Note: the PDK is modified. The flow below ran on IHP SG13G2 with a modified .lib file, in which the cells' delays, pin capacitances and power were randomly rescaled. The results are therefore not those of the original IHP SG13G2. The other PDK files (.lef, .gds, wire RC) are unchanged.

$ cat config.mk
export PLATFORM = ihp-sg13g2
export DESIGN_NAME = bht_update_unit
export DESIGN_NICKNAME = d
export VERILOG_FILES = /design/src/rtl/bht_update_unit.sv
export SDC_FILE = /design/constraint.sdc
export NUM_CORES = 1
export LEC_CHECK = 0
export ABC_CLOCK_PERIOD_IN_PS = 13400
export BUFFER_PORTS_ARGS = -buffer_cell sg13g2_buf_4
export CAP_MARGIN = 40
export CORE_ASPECT_RATIO = 0.75
export CORE_MARGIN = 20
export CORE_UTILIZATION = 43
export CTS_BUF_LIST = sg13g2_buf_4 sg13g2_buf_8
export CTS_CLUSTER_DIAMETER = 80
export CTS_CLUSTER_SIZE = 4
export DETAILED_ROUTE_END_ITERATION = 7
export LIB_FILES = /design/modified/sg13g2_stdcell_typ_1p20V_25C.lib
export MAX_ROUTING_LAYER = Metal4
export PLACE_DENSITY = 0.67
export SLEW_MARGIN = 0
export SYNTH_ARGS = -nofsm -noshare
export SYNTH_HDL_FRONTEND = slang
export SYNTH_SLANG_ARGS = --single-unit
export TNS_END_PERCENT = 5
$ cat constraint.sdc
create_clock -name clk -period 13.4 [get_ports clk]
set_clock_uncertainty 0.15 [all_clocks]
set_input_delay 1.34 -clock clk [delete_from_list [all_inputs] [get_ports clk]]
set_output_delay 1.34 -clock clk [all_outputs]
set_load 0.01 [all_outputs]
$ cat src/rtl/bht_update_unit.sv
// rtl/bht_update_unit.sv - branch history table of 2-bit saturating counters with update and statistics
// Combinational prediction read with write-first bypass; registered mispredict pulse and perf counters.
module bht_update_unit #(
  parameter int INDEX_W = 6,
  parameter int CNT_W   = 32
) (
  input  logic             clk,
  input  logic             rst,
  input  logic             en,
  input  logic [31:0]      lookup_pc,
  output logic [1:0]       pred_state,
  output logic             pred_taken,
  input  logic             upd_valid,
  input  logic [31:0]      upd_pc,
  input  logic [1:0]       upd_state,
  input  logic             upd_taken,
  output logic             mispredict,
  output logic [CNT_W-1:0] branch_cnt,
  output logic [CNT_W-1:0] mispredict_cnt
);

  localparam int DEPTH = 1 << INDEX_W;

  logic [1:0]         r_table [DEPTH];
  logic               r_mispredict;
  logic [CNT_W-1:0]   r_branch_cnt;
  logic [CNT_W-1:0]   r_mispredict_cnt;

  logic [INDEX_W-1:0] w_lookup_idx;
  logic [INDEX_W-1:0] w_upd_idx;
  logic               w_accept;
  logic               w_mis_now;
  logic [1:0]         w_next_state;

  assign w_lookup_idx = lookup_pc[INDEX_W+1:2];
  assign w_upd_idx    = upd_pc[INDEX_W+1:2];
  assign w_accept     = en & upd_valid;
  assign w_mis_now    = upd_state[1] ^ upd_taken;

  // Next value derives from the state the branch was predicted with, not the live table.
  always_comb begin
    w_next_state = upd_state;
    if (upd_taken) begin
      if (upd_state != 2'b11) w_next_state = upd_state + 2'b01;
    end else begin
      if (upd_state != 2'b00) w_next_state = upd_state - 2'b01;
    end
  end

  always_comb begin
    pred_state = r_table[w_lookup_idx];
    if (w_accept && (w_lookup_idx == w_upd_idx)) pred_state = w_next_state;
  end

  assign pred_taken     = pred_state[1];
  assign mispredict     = r_mispredict;
  assign branch_cnt     = r_branch_cnt;
  assign mispredict_cnt = r_mispredict_cnt;

  always_ff @(posedge clk or posedge rst) begin
    if (rst) begin
      for (int i = 0; i < DEPTH; i++) r_table[i] <= 2'b01;
      r_mispredict     <= 1'b0;
      r_branch_cnt     <= '0;
      r_mispredict_cnt <= '0;
    end else if (en) begin
      if (upd_valid) begin
        r_table[w_upd_idx] <= w_next_state;
        r_mispredict       <= w_mis_now;
        r_branch_cnt       <= r_branch_cnt + 1'b1;
        r_mispredict_cnt   <= r_mispredict_cnt + {{(CNT_W-1){1'b0}}, w_mis_now};
      end else begin
        r_mispredict <= 1'b0;
      end
    end
  end

endmodule

$ cat ihp-sg13g2_excerpts/config.mk
# Some lines of ihp-sg13g2/config.mk
# The design's config.mk overrides what is set with ?=.
export DONT_USE_CELLS += \
sg13g2_lgcp_1 \
sg13g2_sighold \
sg13g2_slgcp_1 \
sg13g2_dfrbp_2
export MIN_ROUTING_LAYER    ?= Metal2
export MAX_ROUTING_LAYER    ?= Metal5
$ cat ihp-sg13g2_excerpts/tech.lef
# Some lines of ihp-sg13g2/lef/sg13g2_tech.lef
LAYER Metal1
  TYPE ROUTING ;
  DIRECTION HORIZONTAL ;
  PITCH 0.42 ;
  WIDTH 0.16 ;
END Metal1
LAYER Metal2
  TYPE ROUTING ;
  DIRECTION VERTICAL ;
  PITCH 0.48 ;
  WIDTH 0.20 ;
END Metal2
LAYER Metal3
  TYPE ROUTING ;
  DIRECTION HORIZONTAL ;
  PITCH 0.42 ;
  WIDTH 0.20 ;
END Metal3
LAYER Metal4
  TYPE ROUTING ;
  DIRECTION VERTICAL ;
  PITCH 0.48 ;
  WIDTH 0.20 ;
END Metal4
LAYER Metal5
  TYPE ROUTING ;
  DIRECTION HORIZONTAL ;
  PITCH 0.42 ;
  WIDTH 0.20 ;
END Metal5
# Some lines of ihp-sg13g2/lef/sg13g2_stdcell.lef
SITE CoreSite
  CLASS CORE ;
  SIZE 0.48 BY 3.78 ;
END CoreSite
$ cat ihp-sg13g2_excerpts/setRC.tcl
# Some lines of ihp-sg13g2/setRC.tcl
# kohm/um and pF/um, for estimates until the routed wires are extracted.
set_layer_rc -layer Metal2 -resistance 2.53519E-03 -capacitance 1.69121E-04
set_layer_rc -layer Metal3 -resistance 1.54329E-03 -capacitance 1.82832E-04
set_layer_rc -layer Metal4 -resistance 6.31424E-04 -capacitance 1.66454E-04
set_layer_rc -layer Metal5 -resistance 6.84051E-04 -capacitance 8.57431E-05
set_wire_rc -signal -resistance 2.07259E-03 -capacitance 1.73072E-04
set_wire_rc -clock -resistance 2.48603E-03 -capacitance 1.44812E-04
$ cat ihp-sg13g2_excerpts/modified/cells.lib
/* modified .lib: these are not the original PDK's values */
/* Excerpt of the modified library that the flow read. Cells: for some kinds of gate, the type with
   the most instances after synthesis of run 1. Some cells of the worst setup path after layout of
   run 1 are included. Some of that path's arcs have their delay table, with only the index points
   near the path's slews and loads. Where several tables fit an arc's edges, the slowest sets its
   delay; tables that set no delay on this path are left out. The other tables are samples, cut to
   their first index points. Other cells, attributes and tables are omitted. */
/* /design/modified/sg13g2_stdcell_typ_1p20V_25C.lib (modified) */
library (sg13g2_stdcell_typ_1p20V_25C) {
  delay_model : table_lookup;
  capacitive_load_unit (1,pf);
  leakage_power_unit : "1pW";
  time_unit : "1ns";
  voltage_unit : "1V";
  nom_voltage : 1.2;
  power_lut_template (POWER_7x7ds1) {
    variable_1 : input_transition_time;
    variable_2 : total_output_net_capacitance;
  }
  lu_table_template (TIMING_DELAY_7x7ds1) {
    variable_1 : input_net_transition;
    variable_2 : total_output_net_capacitance;
  }
  power_lut_template (passive_POWER_7x1ds1) {
    variable_1 : input_transition_time;
  }
  cell (sg13g2_a21oi_1) {
    area : 9.072;
    cell_leakage_power : 56.0937;
    pin (Y) {
      direction : "output";
      function : "!((A1*A2)+B1)";
    }
    pin (A1) {
      direction : "input";
      capacitance : 0.00289336;
      rise_capacitance : 0.00286648;
      fall_capacitance : 0.00292024;
    }
    pin (A2) {
      direction : "input";
      capacitance : 0.00292751;
      rise_capacitance : 0.00297199;
      fall_capacitance : 0.00288303;
    }
    pin (B1) {
      direction : "input";
      capacitance : 0.00276316;
      rise_capacitance : 0.00283085;
      fall_capacitance : 0.00269548;
    }
  }
  cell (sg13g2_a22oi_1) {
    area : 10.8486;
    pin (Y) {
      direction : "output";
      function : "!((A1*A2)+(B1*B2))";
      timing () {
        related_pin : "B1";
        timing_sense : negative_unate;
        timing_type : combinational;
        when : "(A1 * !A2)";
        cell_fall (TIMING_DELAY_7x7ds1) {
          index_1 ("0.0966, 0.174, 0.3294");
          index_2 ("0.001, 0.0234, 0.039");
          values ( \
            "0.0800409, 0.208823, 0.28836", \
            "0.099322, 0.247668, 0.330917", \
            "0.125402, 0.311319, 0.404825" \
          );
        }
      }
    }
    pin (A1) {
      direction : "input";
      capacitance : 0.00297947;
      rise_capacitance : 0.00295735;
      fall_capacitance : 0.00300158;
    }
    pin (A2) {
      direction : "input";
      capacitance : 0.00297186;
      rise_capacitance : 0.00302118;
      fall_capacitance : 0.00292256;
    }
    pin (B1) {
      direction : "input";
      capacitance : 0.00291636;
      rise_capacitance : 0.00304805;
      fall_capacitance : 0.00278467;
    }
    pin (B2) {
      direction : "input";
      capacitance : 0.00289477;
      rise_capacitance : 0.00295564;
      fall_capacitance : 0.00283392;
    }
  }
  cell (sg13g2_and2_1) {
    area : 9.072;
    cell_leakage_power : 105.96;
    pin (X) {
      direction : "output";
      function : "(A*B)";
      timing () {
        related_pin : "A";
        timing_sense : positive_unate;
        timing_type : combinational;
        cell_rise (TIMING_DELAY_7x7ds1) {
          index_1 ("0.0186, 0.0966");
          index_2 ("0.001, 0.0234");
          values ( \
            "0.10475, 0.21343", \
            "0.15561, 0.265827" \
          );
        }
      }
    }
    pin (A) {
      direction : "input";
      capacitance : 0.0020849;
      rise_capacitance : 0.00208638;
      fall_capacitance : 0.00208341;
    }
    pin (B) {
      direction : "input";
      capacitance : 0.00207962;
      rise_capacitance : 0.00212339;
      fall_capacitance : 0.00203585;
    }
  }
  cell (sg13g2_buf_1) {
    area : 7.2576;
    cell_leakage_power : 89.3568;
    pin (X) {
      direction : "output";
      function : "A";
      timing () {
        related_pin : "A";
        timing_sense : positive_unate;
        timing_type : combinational;
        cell_rise (TIMING_DELAY_7x7ds1) {
          index_1 ("0.0966, 0.174, 0.3294, 0.6408");
          index_2 ("0.0234, 0.039, 0.0648, 0.108");
          values ( \
            "0.249211, 0.322101, 0.442032, 0.64299", \
            "0.285201, 0.357953, 0.478086, 0.678775", \
            "0.338516, 0.411131, 0.530721, 0.731174", \
            "0.415843, 0.487835, 0.607274, 0.806982" \
          );
        }
      }
    }
    pin (A) {
      direction : "input";
      capacitance : 0.00264817;
      rise_capacitance : 0.00268249;
      fall_capacitance : 0.00261384;
    }
  }
  cell (sg13g2_buf_4) {
    area : 14.5152;
    pin (X) {
      direction : "output";
      function : "A";
      timing () {
        related_pin : "A";
        timing_sense : positive_unate;
        timing_type : combinational;
        cell_rise (TIMING_DELAY_7x7ds1) {
          index_1 ("0.0186, 0.0966");
          index_2 ("0.001, 0.0936, 0.156");
          values ( \
            "0.118341, 0.244608, 0.318125", \
            "0.187979, 0.316221, 0.389355" \
          );
        }
      }
    }
    pin (A) {
      direction : "input";
      capacitance : 0.00433152;
      rise_capacitance : 0.00451526;
      fall_capacitance : 0.00414778;
    }
  }
  cell (sg13g2_dfrbpq_1) {
    area : 48.9888;
    cell_leakage_power : 245.048;
    pin (Q) {
      direction : "output";
      function : "IQ";
      timing () {
        related_pin : "CLK";
        timing_sense : non_unate;
        timing_type : rising_edge;
        cell_rise (TIMING_DELAY_7x7ds1) {
          index_1 ("0.0186, 0.0966");
          index_2 ("0.001, 0.0234, 0.039");
          values ( \
            "0.153186, 0.217125, 0.259575", \
            "0.190005, 0.254508, 0.297071" \
          );
        }
      }
    }
    pin (CLK) {
      direction : "input";
      capacitance : 0.00315744;
      rise_capacitance : 0.00338506;
      fall_capacitance : 0.00289187;
      internal_power () {
        rise_power (passive_POWER_7x1ds1) {
          index_1 ("0.0186, 0.0966");
          values ( \
            "0.0162388, 0.0156709" \
          );
        }
      }
    }
    pin (D) {
      direction : "input";
      capacitance : 0.00161837;
      rise_capacitance : 0.00160686;
      fall_capacitance : 0.00162988;
    }
    pin (RESET_B) {
      direction : "input";
      capacitance : 0.00579879;
      rise_capacitance : 0.00581011;
      fall_capacitance : 0.00578935;
    }
    ff (IQ,IQN) {
      clear : "RESET_B'";
      clocked_on : "CLK";
      next_state : "D";
    }
  }
  cell (sg13g2_inv_1) {
    area : 5.4432;
    cell_leakage_power : 47.2524;
    pin (Y) {
      direction : "output";
      function : "!(A)";
      timing () {
        related_pin : "A";
        timing_sense : negative_unate;
        timing_type : combinational;
        cell_rise (TIMING_DELAY_7x7ds1) {
          index_1 ("0.0186, 0.0966");
          index_2 ("0.001, 0.0234, 0.039");
          values ( \
            "0.0357826, 0.147721, 0.222958", \
            "0.0693101, 0.221639, 0.299875" \
          );
        }
      }
    }
    pin (A) {
      direction : "input";
      capacitance : 0.00237998;
      rise_capacitance : 0.00242294;
      fall_capacitance : 0.00233704;
    }
  }
  cell (sg13g2_mux2_1) {
    area : 18.144;
    cell_leakage_power : 133.023;
    pin (X) {
      direction : "output";
      function : "(!S*A0)+(S*A1)";
      internal_power () {
        related_pin : "S";
        rise_power (POWER_7x7ds1) {
          index_1 ("0.0186, 0.0966, 0.174");
          index_2 ("0.001, 0.0234");
          values ( \
            "0.00962138, 0.0100248", \
            "0.00952456, 0.00990753", \
            "0.00949148, 0.00979941" \
          );
        }
      }
    }
    pin (A0) {
      direction : "input";
      capacitance : 0.00269713;
      rise_capacitance : 0.00273832;
      fall_capacitance : 0.00265594;
    }
    pin (A1) {
      direction : "input";
      capacitance : 0.00279807;
      rise_capacitance : 0.00283909;
      fall_capacitance : 0.00275705;
    }
    pin (S) {
      direction : "input";
      capacitance : 0.0048988;
      rise_capacitance : 0.00494369;
      fall_capacitance : 0.00485391;
    }
  }
  cell (sg13g2_mux4_1) {
    area : 38.1024;
    pin (X) {
      direction : "output";
      function : "(A0*(!S0*!S1))+(A1*(S0*!S1))+(A2*(!S0*S1))+(A3*(S0*S1))";
      timing () {
        related_pin : "A3";
        timing_sense : positive_unate;
        timing_type : combinational;
        cell_fall (TIMING_DELAY_7x7ds1) {
          index_1 ("0.0186, 0.0966");
          index_2 ("0.001, 0.0234");
          values ( \
            "0.24717, 0.363731", \
            "0.291208, 0.407566" \
          );
        }
      }
    }
    pin (A0) {
      direction : "input";
      capacitance : 0.00269893;
      rise_capacitance : 0.0027411;
      fall_capacitance : 0.00265675;
    }
    pin (A1) {
      direction : "input";
      capacitance : 0.00267695;
      rise_capacitance : 0.00271653;
      fall_capacitance : 0.00263737;
    }
    pin (A2) {
      direction : "input";
      capacitance : 0.00269762;
      rise_capacitance : 0.00273812;
      fall_capacitance : 0.00265712;
    }
    pin (A3) {
      direction : "input";
      capacitance : 0.00275753;
      rise_capacitance : 0.00279689;
      fall_capacitance : 0.00271815;
    }
    pin (S0) {
      direction : "input";
      capacitance : 0.00800132;
      rise_capacitance : 0.00953574;
      fall_capacitance : 0.00646689;
    }
    pin (S1) {
      direction : "input";
      capacitance : 0.00486751;
      rise_capacitance : 0.0049211;
      fall_capacitance : 0.00481392;
    }
  }
  cell (sg13g2_nand2_1) {
    area : 7.2576;
    cell_leakage_power : 47.9349;
    pin (Y) {
      direction : "output";
      function : "!(A*B)";
    }
    pin (A) {
      direction : "input";
      capacitance : 0.00285707;
      rise_capacitance : 0.00289836;
      fall_capacitance : 0.00281578;
    }
    pin (B) {
      direction : "input";
      capacitance : 0.00294834;
      rise_capacitance : 0.00306507;
      fall_capacitance : 0.0028316;
    }
  }
  cell (sg13g2_nand4_1) {
    area : 10.8864;
    pin (Y) {
      direction : "output";
      function : "!(A*B*C*D)";
      timing () {
        related_pin : "A";
        timing_sense : negative_unate;
        timing_type : combinational;
        cell_fall (TIMING_DELAY_7x7ds1) {
          index_1 ("0.0186, 0.0966, 0.174");
          index_2 ("0.001, 0.0234, 0.039");
          values ( \
            "0.058285, 0.240934, 0.365889", \
            "0.0849495, 0.274891, 0.400314", \
            "0.103737, 0.3088, 0.435013" \
          );
        }
      }
    }
    pin (A) {
      direction : "input";
      capacitance : 0.00284232;
      rise_capacitance : 0.00287345;
      fall_capacitance : 0.00281118;
    }
    pin (B) {
      direction : "input";
      capacitance : 0.00298024;
      rise_capacitance : 0.00307591;
      fall_capacitance : 0.00288455;
    }
    pin (C) {
      direction : "input";
      capacitance : 0.00299878;
      rise_capacitance : 0.00310704;
      fall_capacitance : 0.00289052;
    }
    pin (D) {
      direction : "input";
      capacitance : 0.00296935;
      rise_capacitance : 0.00309006;
      fall_capacitance : 0.00284865;
    }
  }
  cell (sg13g2_nor2_1) {
    area : 7.2576;
    cell_leakage_power : 82.9235;
    pin (Y) {
      direction : "output";
      function : "!(A+B)";
      timing () {
        related_pin : "A";
        timing_sense : negative_unate;
        timing_type : combinational;
        cell_rise (TIMING_DELAY_7x7ds1) {
          index_1 ("0.0186, 0.0966, 0.174");
          index_2 ("0.001, 0.0234");
          values ( \
            "0.0436258, 0.179834", \
            "0.068235, 0.212202", \
            "0.0816067, 0.240444" \
          );
        }
      }
    }
    pin (A) {
      direction : "input";
      capacitance : 0.00297987;
      rise_capacitance : 0.00295194;
      fall_capacitance : 0.0030078;
    }
    pin (B) {
      direction : "input";
      capacitance : 0.00286068;
      rise_capacitance : 0.00293291;
      fall_capacitance : 0.00278843;
    }
  }
  cell (sg13g2_o21ai_1) {
    area : 9.072;
    cell_leakage_power : 94.98;
    pin (Y) {
      direction : "output";
      function : "!((A1+A2)*B1)";
      timing () {
        related_pin : "A1";
        timing_sense : negative_unate;
        timing_type : combinational;
        cell_rise (TIMING_DELAY_7x7ds1) {
          index_1 ("0.0186, 0.0966, 0.174");
          index_2 ("0.001, 0.0234, 0.039");
          values ( \
            "0.116304, 0.389111, 0.575912", \
            "0.165906, 0.445496, 0.632789", \
            "0.198158, 0.493751, 0.68173" \
          );
        }
      }
    }
    pin (A1) {
      direction : "input";
      capacitance : 0.00310183;
      rise_capacitance : 0.00318705;
      fall_capacitance : 0.00301661;
    }
    pin (A2) {
      direction : "input";
      capacitance : 0.00307335;
      rise_capacitance : 0.00324534;
      fall_capacitance : 0.00290137;
    }
    pin (B1) {
      direction : "input";
      capacitance : 0.00295286;
      rise_capacitance : 0.00303565;
      fall_capacitance : 0.00287007;
    }
  }
  cell (sg13g2_or2_1) {
    area : 9.072;
    cell_leakage_power : 85.0223;
    pin (X) {
      direction : "output";
      function : "(A+B)";
      timing () {
        related_pin : "A";
        timing_sense : positive_unate;
        timing_type : combinational;
        cell_rise (TIMING_DELAY_7x7ds1) {
          index_1 ("0.0186, 0.0966");
          index_2 ("0.001, 0.0234");
          values ( \
            "0.0868047, 0.188405", \
            "0.144037, 0.246443" \
          );
        }
      }
    }
    pin (A) {
      direction : "input";
      capacitance : 0.00195031;
      rise_capacitance : 0.00194285;
      fall_capacitance : 0.00195777;
    }
    pin (B) {
      direction : "input";
      capacitance : 0.00181472;
      rise_capacitance : 0.00185568;
      fall_capacitance : 0.00177376;
    }
  }
  cell (sg13g2_xnor2_1) {
    area : 14.5152;
    cell_leakage_power : 124.651;
    pin (Y) {
      direction : "output";
      function : "!(A^B)";
      timing () {
        related_pin : "A";
        timing_sense : non_unate;
        timing_type : combinational;
        cell_rise (TIMING_DELAY_7x7ds1) {
          index_1 ("0.0186, 0.0966");
          index_2 ("0.001, 0.0234");
          values ( \
            "0.0815942, 0.279622", \
            "0.122907, 0.327875" \
          );
        }
      }
      internal_power () {
        related_pin : "B";
        rise_power (POWER_7x7ds1) {
          index_1 ("0.0186, 0.0966, 0.174");
          index_2 ("0.001, 0.0234, 0.039");
          values ( \
            "0.00811375, 0.00808003, 0.00789595", \
            "0.00776982, 0.00793062, 0.00789155", \
            "0.00777551, 0.00794484, 0.00788875" \
          );
        }
      }
    }
    pin (A) {
      direction : "input";
      capacitance : 0.00539692;
      rise_capacitance : 0.00542878;
      fall_capacitance : 0.00536506;
    }
    pin (B) {
      direction : "input";
      capacitance : 0.00488478;
      rise_capacitance : 0.00490523;
      fall_capacitance : 0.00486433;
    }
  }
}
Results with the modified .lib:
Use of the excerpt's cells after synthesis of run 1
Cells by type
  dfrbpq_1: number 193, area of all instances 9454.8 µm²
  mux2_1: number 150, area of all instances 2721.6 µm²
  nor2_1: number 87, area of all instances 631.4 µm²
  xnor2_1: number 48, area of all instances 696.7 µm²
  buf_1: number 43, area of all instances 312.1 µm²
  nand2_1: number 37, area of all instances 268.5 µm²
  mux4_1: number 26, area of all instances 990.7 µm²
  nand4_1: number 21, area of all instances 228.6 µm²
  inv_1: number 14, area of all instances 76.2 µm²
  and2_1: number 10, area of all instances 90.7 µm²
  o21ai_1: number 6, area of all instances 54.4 µm²
  or2_1: number 6, area of all instances 54.4 µm²
  a21oi_1: number 5, area of all instances 45.4 µm²
  a22oi_1: number 4, area of all instances 43.4 µm²
  buf_4: number 2, area of all instances 29.0 µm²
  other types (13): number 96, area of all instances 1137.6 µm²
  total: number 748, area of all instances 16835.7 µm²

Worst setup path after layout of run 1, arc by arc
Extracted parasitics: loads include the wires, and delays are computed at the effective capacitance, not at the whole load.
Start of the path
  path kind: input to output
  arrival at the input port: 1.3400 ns
Arcs
  buf_4: timing arc A->X, transitions rise->rise, wire delay to the input 0.0000 ns, slew at the input 0.0001 ns, fanout 7, output load 0.0746 pF, cell delay 0.2002 ns, arrival at the output 1.5402 ns
  buf_1: timing arc A->X, transitions rise->rise, wire delay to the input 0.0027 ns, slew at the input 0.1479 ns, fanout 8, output load 0.0481 pF, cell delay 0.3875 ns, arrival at the output 1.9304 ns
  buf_1: timing arc A->X, transitions rise->rise, wire delay to the input 0.0011 ns, slew at the input 0.3352 ns, fanout 7, output load 0.0508 pF, cell delay 0.4669 ns, arrival at the output 2.3984 ns
  buf_1: timing arc A->X, transitions rise->rise, wire delay to the input 0.0009 ns, slew at the input 0.3545 ns, fanout 5, output load 0.0384 pF, cell delay 0.4145 ns, arrival at the output 2.8138 ns
  mux2_1: timing arc S->X, transitions rise->fall, wire delay to the input 0.0002 ns, slew at the input 0.2720 ns, fanout 1, output load 0.0073 pF, cell delay 0.3326 ns, arrival at the output 3.1466 ns
  mux4_1: timing arc A3->X, transitions fall->fall, wire delay to the input 0.0001 ns, slew at the input 0.0662 ns, fanout 1, output load 0.0131 pF, cell delay 0.3366 ns, arrival at the output 3.4833 ns
  a22oi_1: timing arc A2->Y, transitions fall->rise, wire delay to the input 0.0002 ns, slew at the input 0.1099 ns, fanout 1, output load 0.0064 pF, cell delay 0.1566 ns, arrival at the output 3.6402 ns
  a22oi_1: timing arc B1->Y, transitions rise->fall, wire delay to the input 0.0001 ns, slew at the input 0.1185 ns, fanout 1, output load 0.0042 pF, cell delay 0.1044 ns, arrival at the output 3.7447 ns
  nand2_1: timing arc B->Y, transitions fall->rise, wire delay to the input 0.0000 ns, slew at the input 0.0992 ns, fanout 1, output load 0.0036 pF, cell delay 0.0633 ns, arrival at the output 3.8080 ns
  nand4_1: timing arc A->Y, transitions rise->fall, wire delay to the input 0.0000 ns, slew at the input 0.0516 ns, fanout 2, output load 0.0148 pF, cell delay 0.1841 ns, arrival at the output 3.9922 ns
  buf_4: timing arc A->X, transitions fall->fall, wire delay to the input 0.0002 ns, slew at the input 0.1983 ns, fanout 1, output load 0.0145 pF, cell delay 0.2337 ns, arrival at the output 4.2260 ns
At the end point
  arrival time: 4.2262 ns
  data required time: 11.9100 ns
  slack: 7.6838 ns

Results with the modified .lib:
==> impl_metrics.ini, run 1 <==
[clock_tree]
h-tree-depth = 5
cts-buffers-inserted = 49
cts.sinks = 193
cts_tree = done
worstSkewPairLatency_ns = 0.59
cts-root-buf = buf_8
hold_buffers = 0
ctsResizeCount = 0
clkTransAtPathRegs_ns = 0.05
cts_setup_buffers = 0
clk_path_buf_depth = 3

[worst_hold_path]
min_path_type = flop to flop
hold_path.startpoint = branch_cnt[31]

[placed_design]
gp_congestion = 0.602
io_buffers = 86
dp_hpwl_um = 22500
placed_area_sq_um = 18100

[logic_synthesis]
ys.flop_type = dfrbpq_1
syn_area_sq_um = 16800
synth_cell_types = 28
yosys_warnings = 1
synth.net_count = 819
synth_seq_area_share = 0.562
synth_cells = 748
synth-seq-cells = 193
synth_area_per_cell_sq_um = 22.5

[global_route]
grt_overflow = 0
grt_first_pass_wirelength_um = 47000
gr-usage-all-layers = 0.0979
grt_pass1_vias = 6744
antenna_found_initial = 0
grt_max_degree = 17

[critical_path]
crit_type = primary input to output pin
endpoint_kind = output pin
r2r-start = branch_cnt[0]
setup.worst_path.start = lookup_pc[3]
worst-path-buf-inv = 5
critical_path.cell_chain = buf_4 > buf_1 > buf_1 > buf_1 > mux2_1 > mux4_1 > a22oi_1 > a22oi_1 > nand2_1 > nand4_1 > buf_4
critical_path_required_ns = 11.91
worstSetupStartpointType = primary input
cp.arrival_ns = 4.23
cpLargestDelayFamily = buffers and inverters
critPathSlowestCell = buf_1
crit_top_cell = buf_1
critPathMaxFanout = 8
max_stage_delay_ns = 0.47

[finish]
fin_nets = 972
layout-drive-gt1-share = 0.153
area_delta_synth_final_pct = 14.6
final_common_cell = dfrbpq_1
diodes = 0
final_cell_mix = dfrbpq_1, mux2_1, nor2_1
fin_area_sq_um = 19300

[timing]
rsz0062_at_grt = no
drv_fanout = 1
hold_viol_final = 0
drv_slew = 0
final-setup-viol-count = 0
post-route-period-util = 0.427
relSlewSlack = 0.640
fmax_mhz = 175
min_period_ns = 5.72
finalSetupTns_ns = 0
worstMarginPinSlew_ns = 0.902

[die]
row_count = 44
die-width_um = 268
fp.dieH_um = 211
fp.dieArea_sq_um = 56700
start_util = 0.444
core_area_sq_um = 37900
io_pins = 139
n_tap_cell = 0

[routing]
wl_um = 30000
drt-vias-per-instance = 6.46
drt_iter0_drc = 143
dr.pass1.iters = 5
vias = 5815
drcViolationCount = 0
wire_per_inst_um = 33.3
antenna_left = 0

[run_status]
violations = fanout limit
status = finished, violations left

[pwr]
p_comb_frac = 0.064
ir_worst_vdd_uv = 2530
swShare = 0.129
internal_power_mw = 1.67
power.leakage_nw = 1250
power.switching_mw = 0.248
seqPwrFrac = 0.656
power_density_nw_per_um2 = 99.3
clkPwrFrac = 0.280

[flow_run]
maxCapViolations = 0
[cells by family after synthesis]
group | count (synthesis) | synth area share
and+or+nand+nor | 228 | 0.118
DFF | 193 | 0.562
muxes | 176 | 0.220
xor gates and xnor gates | 70 | 0.0604
buffers and inverters | 66 | 0.0311
AOI/OAI and AO/OA | 15 | 0.00850
[worst paths after layout]
path,end,slack [ns],cells past startpoint
max,pred_state[1],7.68,11
min,branch_cnt[31],0.16,1
max reg2reg,branch_cnt[30],11.13,6
min reg2reg,branch_cnt[31],0.16,1
max in group asynchronous,r_table[115],8.95,9
min in group asynchronous,mispredict_cnt[17],1.01,2
[power by group through the flow]
stage          Combinational [mW]  Clock (mW)  Sequential [mW]
2_1_floorplan              0.0712           0             1.29
3_3_place_gp                0.123           0             1.27
3_5_place_dp                0.124           0             1.27
4_1_cts                     0.125       0.541             1.26
5_1_grt                     0.133       0.563             1.26
6_report                    0.123       0.536             1.26
[routing by layer]
metal	track usage	up-vias	wire length, um
Metal5	-	-	0
Metal4	0	0	145
Metal3	0.128	41	14800
Metal2	0.158	2674	15100
Metal1	-	3100	-
[synthesized netlist by cell type, drive strengths merged, types with 11 or more instances]
master	count	area, sq um
nand2	37	269
nand4	21	229
mux4	26	991
inv	14	76.2
nand3	20	181
buf	52	448
mux2	150	2720
xor2	22	319
nor3	11	99.8
and2	11	102
dfrbpq	193	9450
xnor2	48	697
nor2	87	631
[cell type report]
| class | count | area, sq um |
|---|---|---|
| repair buffers | 154 | 1740 |
| inverters | 14 | 76.2 |
| fillers | 2014 | 18600 |
| clock inverters | 1 | 5.44 |
| flip-flops and latches | 193 | 9450 |
| multi-input cells | 489 | 6860 |
| clock buffers | 49 | 1160 |
[through the flow]
step	hold slack [ns]	util	cells	worst slack [ns]	total power, mW
2_1_floorplan	0.161	-	748	5.28	1.36
6_report	0.163	0.509	900	7.68	1.92
3_3_place_gp	0.150	0.478	850	7.71	1.40
3_5_place_dp	0.160	0.478	850	7.68	1.40
4_1_cts	0.172	0.509	900	7.67	1.92
5_1_grt	0.198	0.509	900	7.51	1.96
[sequential cells by signal (all words and copies together) (netlist names)]
signal          cells
r_table           128
branch_cnt         32
mispredict_cnt     32
mispredict          1
No activity file was read; power rests on OpenSTA's default activity.
==> run 2: changes to the inputs <==
Settings changed: ABC_CLOCK_PERIOD_IN_PS 13400 to 4590, PLACE_DENSITY 0.67 to 0.7.
Clock period 13.4 ns to 4.59 ns, I/O delays scaled along.
Results with the modified .lib:
==> run 2 against run 1 <==
Against the previous run:
- the flow still finishes with violations (fanout limit)
- cell count is the same
- combinational power grew to 2.9 times the previous value
- clock power grew to 2.9 times the previous value
- critical path depth shrank 1
- routed wire length is essentially flat
- via count shrank 1.5%
- sequential power grew to 2.9 times the previous value
- register-to-register slack lost 8.8 ns
==> impl_metrics.ini, run 2 (same netlist as run 1, synthesis figures left out) <==
[run_status]
status = finished, violations left
violations = fanout limit

[clock_tree]
h-tree-depth = 5
cts_setup_buffers = 0
clkTransAtPathRegs_ns = 0.05
cts-root-buf = buf_8
clk_path_buf_depth = 3
cts_tree = done
cts.sinks = 193
cts-buffers-inserted = 49
hold_buffers = 0
worstSkewPairLatency_ns = 0.59
ctsResizeCount = 0

[timing]
drv_fanout = 1
rsz0062_at_grt = no
hold_viol_final = 0
final-setup-viol-count = 0
worstMarginPinSlew_ns = 0.922
min_period_ns = 3.27
drv_slew = 0
finalSetupTns_ns = 0
relSlewSlack = 0.632
fmax_mhz = 305
post-route-period-util = 0.713

[die]
start_util = 0.444
fp.dieH_um = 211
row_count = 44
io_pins = 139
fp.dieArea_sq_um = 56700
core_area_sq_um = 37900
die-width_um = 268
n_tap_cell = 0

[global_route]
gr-usage-all-layers = 0.0974
grt_max_degree = 17
antenna_found_initial = 0
grt_overflow = 0
grt_pass1_vias = 6544
grt_first_pass_wirelength_um = 46200

[critical_path]
critPathMaxFanout = 8
crit_type = primary input to output pin
endpoint_kind = output pin
critPathSlowestCell = buf_2
r2r-start = branch_cnt[0]
cpLargestDelayFamily = buffers and inverters
cp.arrival_ns = 2.67
critical_path.cell_chain = buf_4 > buf_2 > buf_2 > mux2_1 > mux4_1 > a22oi_1 > a22oi_1 > nand2_1 > nand4_1 > buf_4
critical_path_required_ns = 3.98
setup.worst_path.start = lookup_pc[4]
max_stage_delay_ns = 0.38
reg2regPathDepth = 6
worstSetupStartpointType = primary input
rr_endpoint = branch_cnt[31]
worst-path-buf-inv = 4
rrSetupSlack_ns = 2.38

[finish]
fin_area_sq_um = 19300
largest_reg_flops = 128
fin_nets = 972
final_common_cell = dfrbpq_1
layout-drive-gt1-share = 0.159
area_delta_synth_final_pct = 14.6
regMostFlops = r_table
final_cell_mix = dfrbpq_1, mux2_1, nor2_1
diodes = 0

[placed_design]
placed_area_sq_um = 18100
io_buffers = 86
gp_congestion = 0.606
dp_hpwl_um = 22600

[pwr]
power.leakage_nw = 1240
swShare = 0.130
ir_worst_vdd_uv = 3380
clkPwrFrac = 0.281
power_density_nw_per_um2 = 290
p_comb_frac = 0.064
power.switching_mw = 0.726
internal_power_mw = 4.86
seqPwrFrac = 0.655

[worst_hold_path]
hold_depth = 3
hold_end = branch_cnt[1]
hold_path.startpoint = en
min_path_type = primary input to flop

[routing]
wire_per_inst_um = 33.3
vias = 5725
wl_um = 30000
drt-vias-per-instance = 6.36
dr.pass1.iters = 4
drt_iter0_drc = 279
antenna_left = 0
drcViolationCount = 0

[flow_run]
maxCapViolations = 0
[run 2: cell count changes in the layout (fill, tap and decap cells not counted)]
cell,before,now
inv_1,15,14
buf_2,0,4
inv_2,0,1
buf_1,68,64
[run 2: how the worst max path moves through the flow]
stage	end	slack (ns)	cells after the start
floorplan	branch_cnt[0]	0.53	1
detailed placement	pred_state[1]	1.30	10
CTS	pred_state[1]	1.30	10
finish	pred_state[1]	1.32	10
global route	pred_state[0]	1.18	10
global placement	pred_taken	1.31	10
[run 2: per-stage QoR]
stage | power [mW] | worst slack [ns] | cells | hold slack (ns) | utilization
6_report | 5.59 | 1.32 | 900 | 0.0347 | 0.509
5_1_grt | 5.72 | 1.18 | 900 | 0.0235 | 0.509
4_1_cts | 5.61 | 1.30 | 900 | 0.00996 | 0.509
3_5_place_dp | 4.08 | 1.30 | 850 | 0.152 | 0.478
3_3_place_gp | 4.07 | 1.31 | 850 | 0.150 | 0.478
2_1_floorplan | 3.94 | 0.533 | 748 | 0.161 | -
[run 2: area by class of cell]
cell class | instances | area [sq um]
Fill cell | 2025 | 18600
Sequential cell | 193 | 9450
Multi-Input combinational cell | 489 | 6860
Timing Repair Buffer | 154 | 1750
Clock buffer | 49 | 1160
Inverter | 14 | 78.0
Clock inverter | 1 | 5.44
[run 2: power by group through the flow]
| stage | clock, mW | sequential (mW) | combinational, mW |
|---|---|---|---|
| 2_1_floorplan | 0 | 3.74 | 0.208 |
| 3_3_place_gp | 0 | 3.72 | 0.357 |
| 3_5_place_dp | 0 | 3.72 | 0.363 |
| 4_1_cts | 1.58 | 3.67 | 0.363 |
| 5_1_grt | 1.65 | 3.67 | 0.387 |
| 6_report | 1.57 | 3.66 | 0.359 |
[run 2: metal layers]
metal	track usage	up-vias	wire, um
Metal1	-	3095	-
Metal2	0.157	2579	15000
Metal4	0.000305	0	313
Metal5	-	-	0
Metal3	0.126	51	14700
[run 2: tightest hold or removal path: cells and delay by family]
| family | cells | cell delay (ns) |
|---|---|---|
| AND/OR/NAND/NOR | 1 | 0.06 |
| XOR/XNOR | 1 | 0.09 |
| buffers and inverters | 1 | 0.13 |
==> run 3: changes to the inputs <==
Settings changed: ABC_CLOCK_PERIOD_IN_PS 4590 to 2940.
Clock period 4.59 ns to 2.94 ns, I/O delays scaled along.
Results with the modified .lib:
==> run 3 against run 2 <==
Against the previous run:
- the run still ends with fanout limit unresolved
- cell count rose by 3.2%
- sequential share of layout area fell by 0.76 points
- critical endpoint is now pred_state[0]
- routed wire length rose by 1.9%
- clock power rose by 56%
- highest routed layer unchanged
- count of clock-buffer cells in the layout did not move
- critical path type unchanged
==> impl_metrics.ini, run 3 (same netlist as run 1, synthesis figures left out) <==
[finish]
seqCellArea_sq_um = 9450
fillers = 1993
fin_nets = 1001
multi_input_area_sq_um = 6860
final_common_cell = dfrbpq_1
fin_util = 0.517
area_delta_synth_final_pct = 16.4
largest_reg_flops = 128
regMostFlops = r_table
final_cell_mix = dfrbpq_1, mux2_1, buf_4
layout-drive-gt1-share = 0.167
diodes = 0

[die]
io_pins = 139
n_tap_cell = 0
fp.dieArea_sq_um = 56700
fp.dieH_um = 211
start_util = 0.444
row_count = 44
die-width_um = 268
core_area_sq_um = 37900

[timing]
finalSetupTns_ns = 0
whs_ns = 0.0554
drv_slew = 0
drv_fanout = 1
final-setup-viol-count = 0
fmax_mhz = 364
worstMarginPinSlew_ns = 0.437
relSlewSlack = 0.826
post-route-period-util = 0.935
hold_viol_final = 0
rsz0062_at_grt = no
min_period_ns = 2.75

[critical_path]
rrSetupSlack_ns = 0.67
critPathMaxFanout = 5
worstSetupStartpointType = primary input
crit_type = primary input to output pin
r2r-start = branch_cnt[0]
endpoint_kind = output pin
crit_top_cell = buf_4
max_stage_delay_ns = 0.59
critical_path.cell_chain = dlygate4sd3_1 > buf_4 > nand2_1 > nor3_2 > o21ai_1 > or2_1 > nand3_1 > buf_4
cp.arrival_ns = 2.30
rr_endpoint = branch_cnt[31]
critPathSlowestCell = dlygate4sd3_1
reg2regPathDepth = 6
critical_path_required_ns = 2.50

[global_route]
grt_max_degree = 17
gr-usage-all-layers = 0.0997
grt_pass1_vias = 6673
grt_overflow = 0
grt_first_pass_wirelength_um = 47200
antenna_found_initial = 0

[pwr]
power.leakage_nw = 1230
ir_worst_vdd_uv = 5090
p_total_mw = 8.75
power_density_nw_per_um2 = 446

[clock_tree]
cts-root-buf = buf_8
clk_path_buf_depth = 3
cts.sinks = 193
cts-buffers-inserted = 49
clkTransAtPathRegs_ns = 0.05
h-tree-depth = 5
cts_tree = done
worstSkewPairLatency_ns = 0.59

[run_status]
status = finished, violations left
violations = fanout limit

[routing]
vias = 5934
drcViolationCount = 0
dr.pass1.iters = 4
drt-vias-per-instance = 6.39
wl_um = 30600
drt_iter0_drc = 182
antenna_left = 0
wire_per_inst_um = 32.9

[placed_design]
gp_congestion = 0.609
io_buffers = 86
dp_hpwl_um = 23400

[worst_hold_path]
min_path_type = primary input to flop
hold_path.startpoint = en
hold_depth = 3
hold_end = mispredict

[flow_run]
maxCapViolations = 0
[run 3: power breakdown]
part	internal (mW)	switching (mW)
clock network	1.65	0.798
registers	5.62	0.0999
logic	0.340	0.242
total	7.61	1.14
[run 3: critical path: cells and delay by family]
| family | cells | cell delay [ns] |
|---|---|---|
| buffers and inverters | 3 | 1.00 |
| AOI/OAI and AO/OA | 1 | 0.23 |
| and+or+nand+nor | 4 | 0.77 |
[run 3: final cells by class]
cell class              instances  share of cell area
flip-flops and latches        193               0.482
multi-input cells             489               0.350
inverters                      14             0.00416
clock buffers                  49              0.0590
repair buffers                183               0.104
clock inverters                 1            0.000278
[run 3: how the worst max path moves through the flow]
stage                     end         start
2_1_floorplan   pred_state[1]  lookup_pc[4]
3_3_place_gp    pred_state[0]  lookup_pc[3]
3_5_place_dp    pred_state[0]  lookup_pc[3]
4_1_cts         pred_state[0]     upd_valid
5_1_grt        branch_cnt[31]            en
6_report        pred_state[0]     upd_valid
[run 3: per-stage QoR]
stage / std cells / setup slack [ns] / cell area [sq um]
after floorplan: 748 / 0.407 / 16800
after global placement: 876 / 0.306 / 18400
after detailed placement: 876 / 0.304 / 18400
after CTS: 929 / 0.0446 / 19600
after global routing: 929 / 0.0822 / 19600
final: 929 / 0.192 / 19600
[run 3: timing repair]
action | CTS | global route
setup buffers | 0 | 0
gates resized for setup | 0 | 1
setup endpoints to repair | 0 | 1
hold buffers | 3 | 0
hold endpoints to repair | 7 | 0
[run 3: metal layers]
layer	share of wire	wire length (um)	GRT usage	up-vias
Metal3	0.50	15200	0.132	46
Metal5	0	0	-	-
Metal1	-	-	-	3160
Metal4	0.0055	168	0	0
Metal2	0.50	15200	0.158	2728
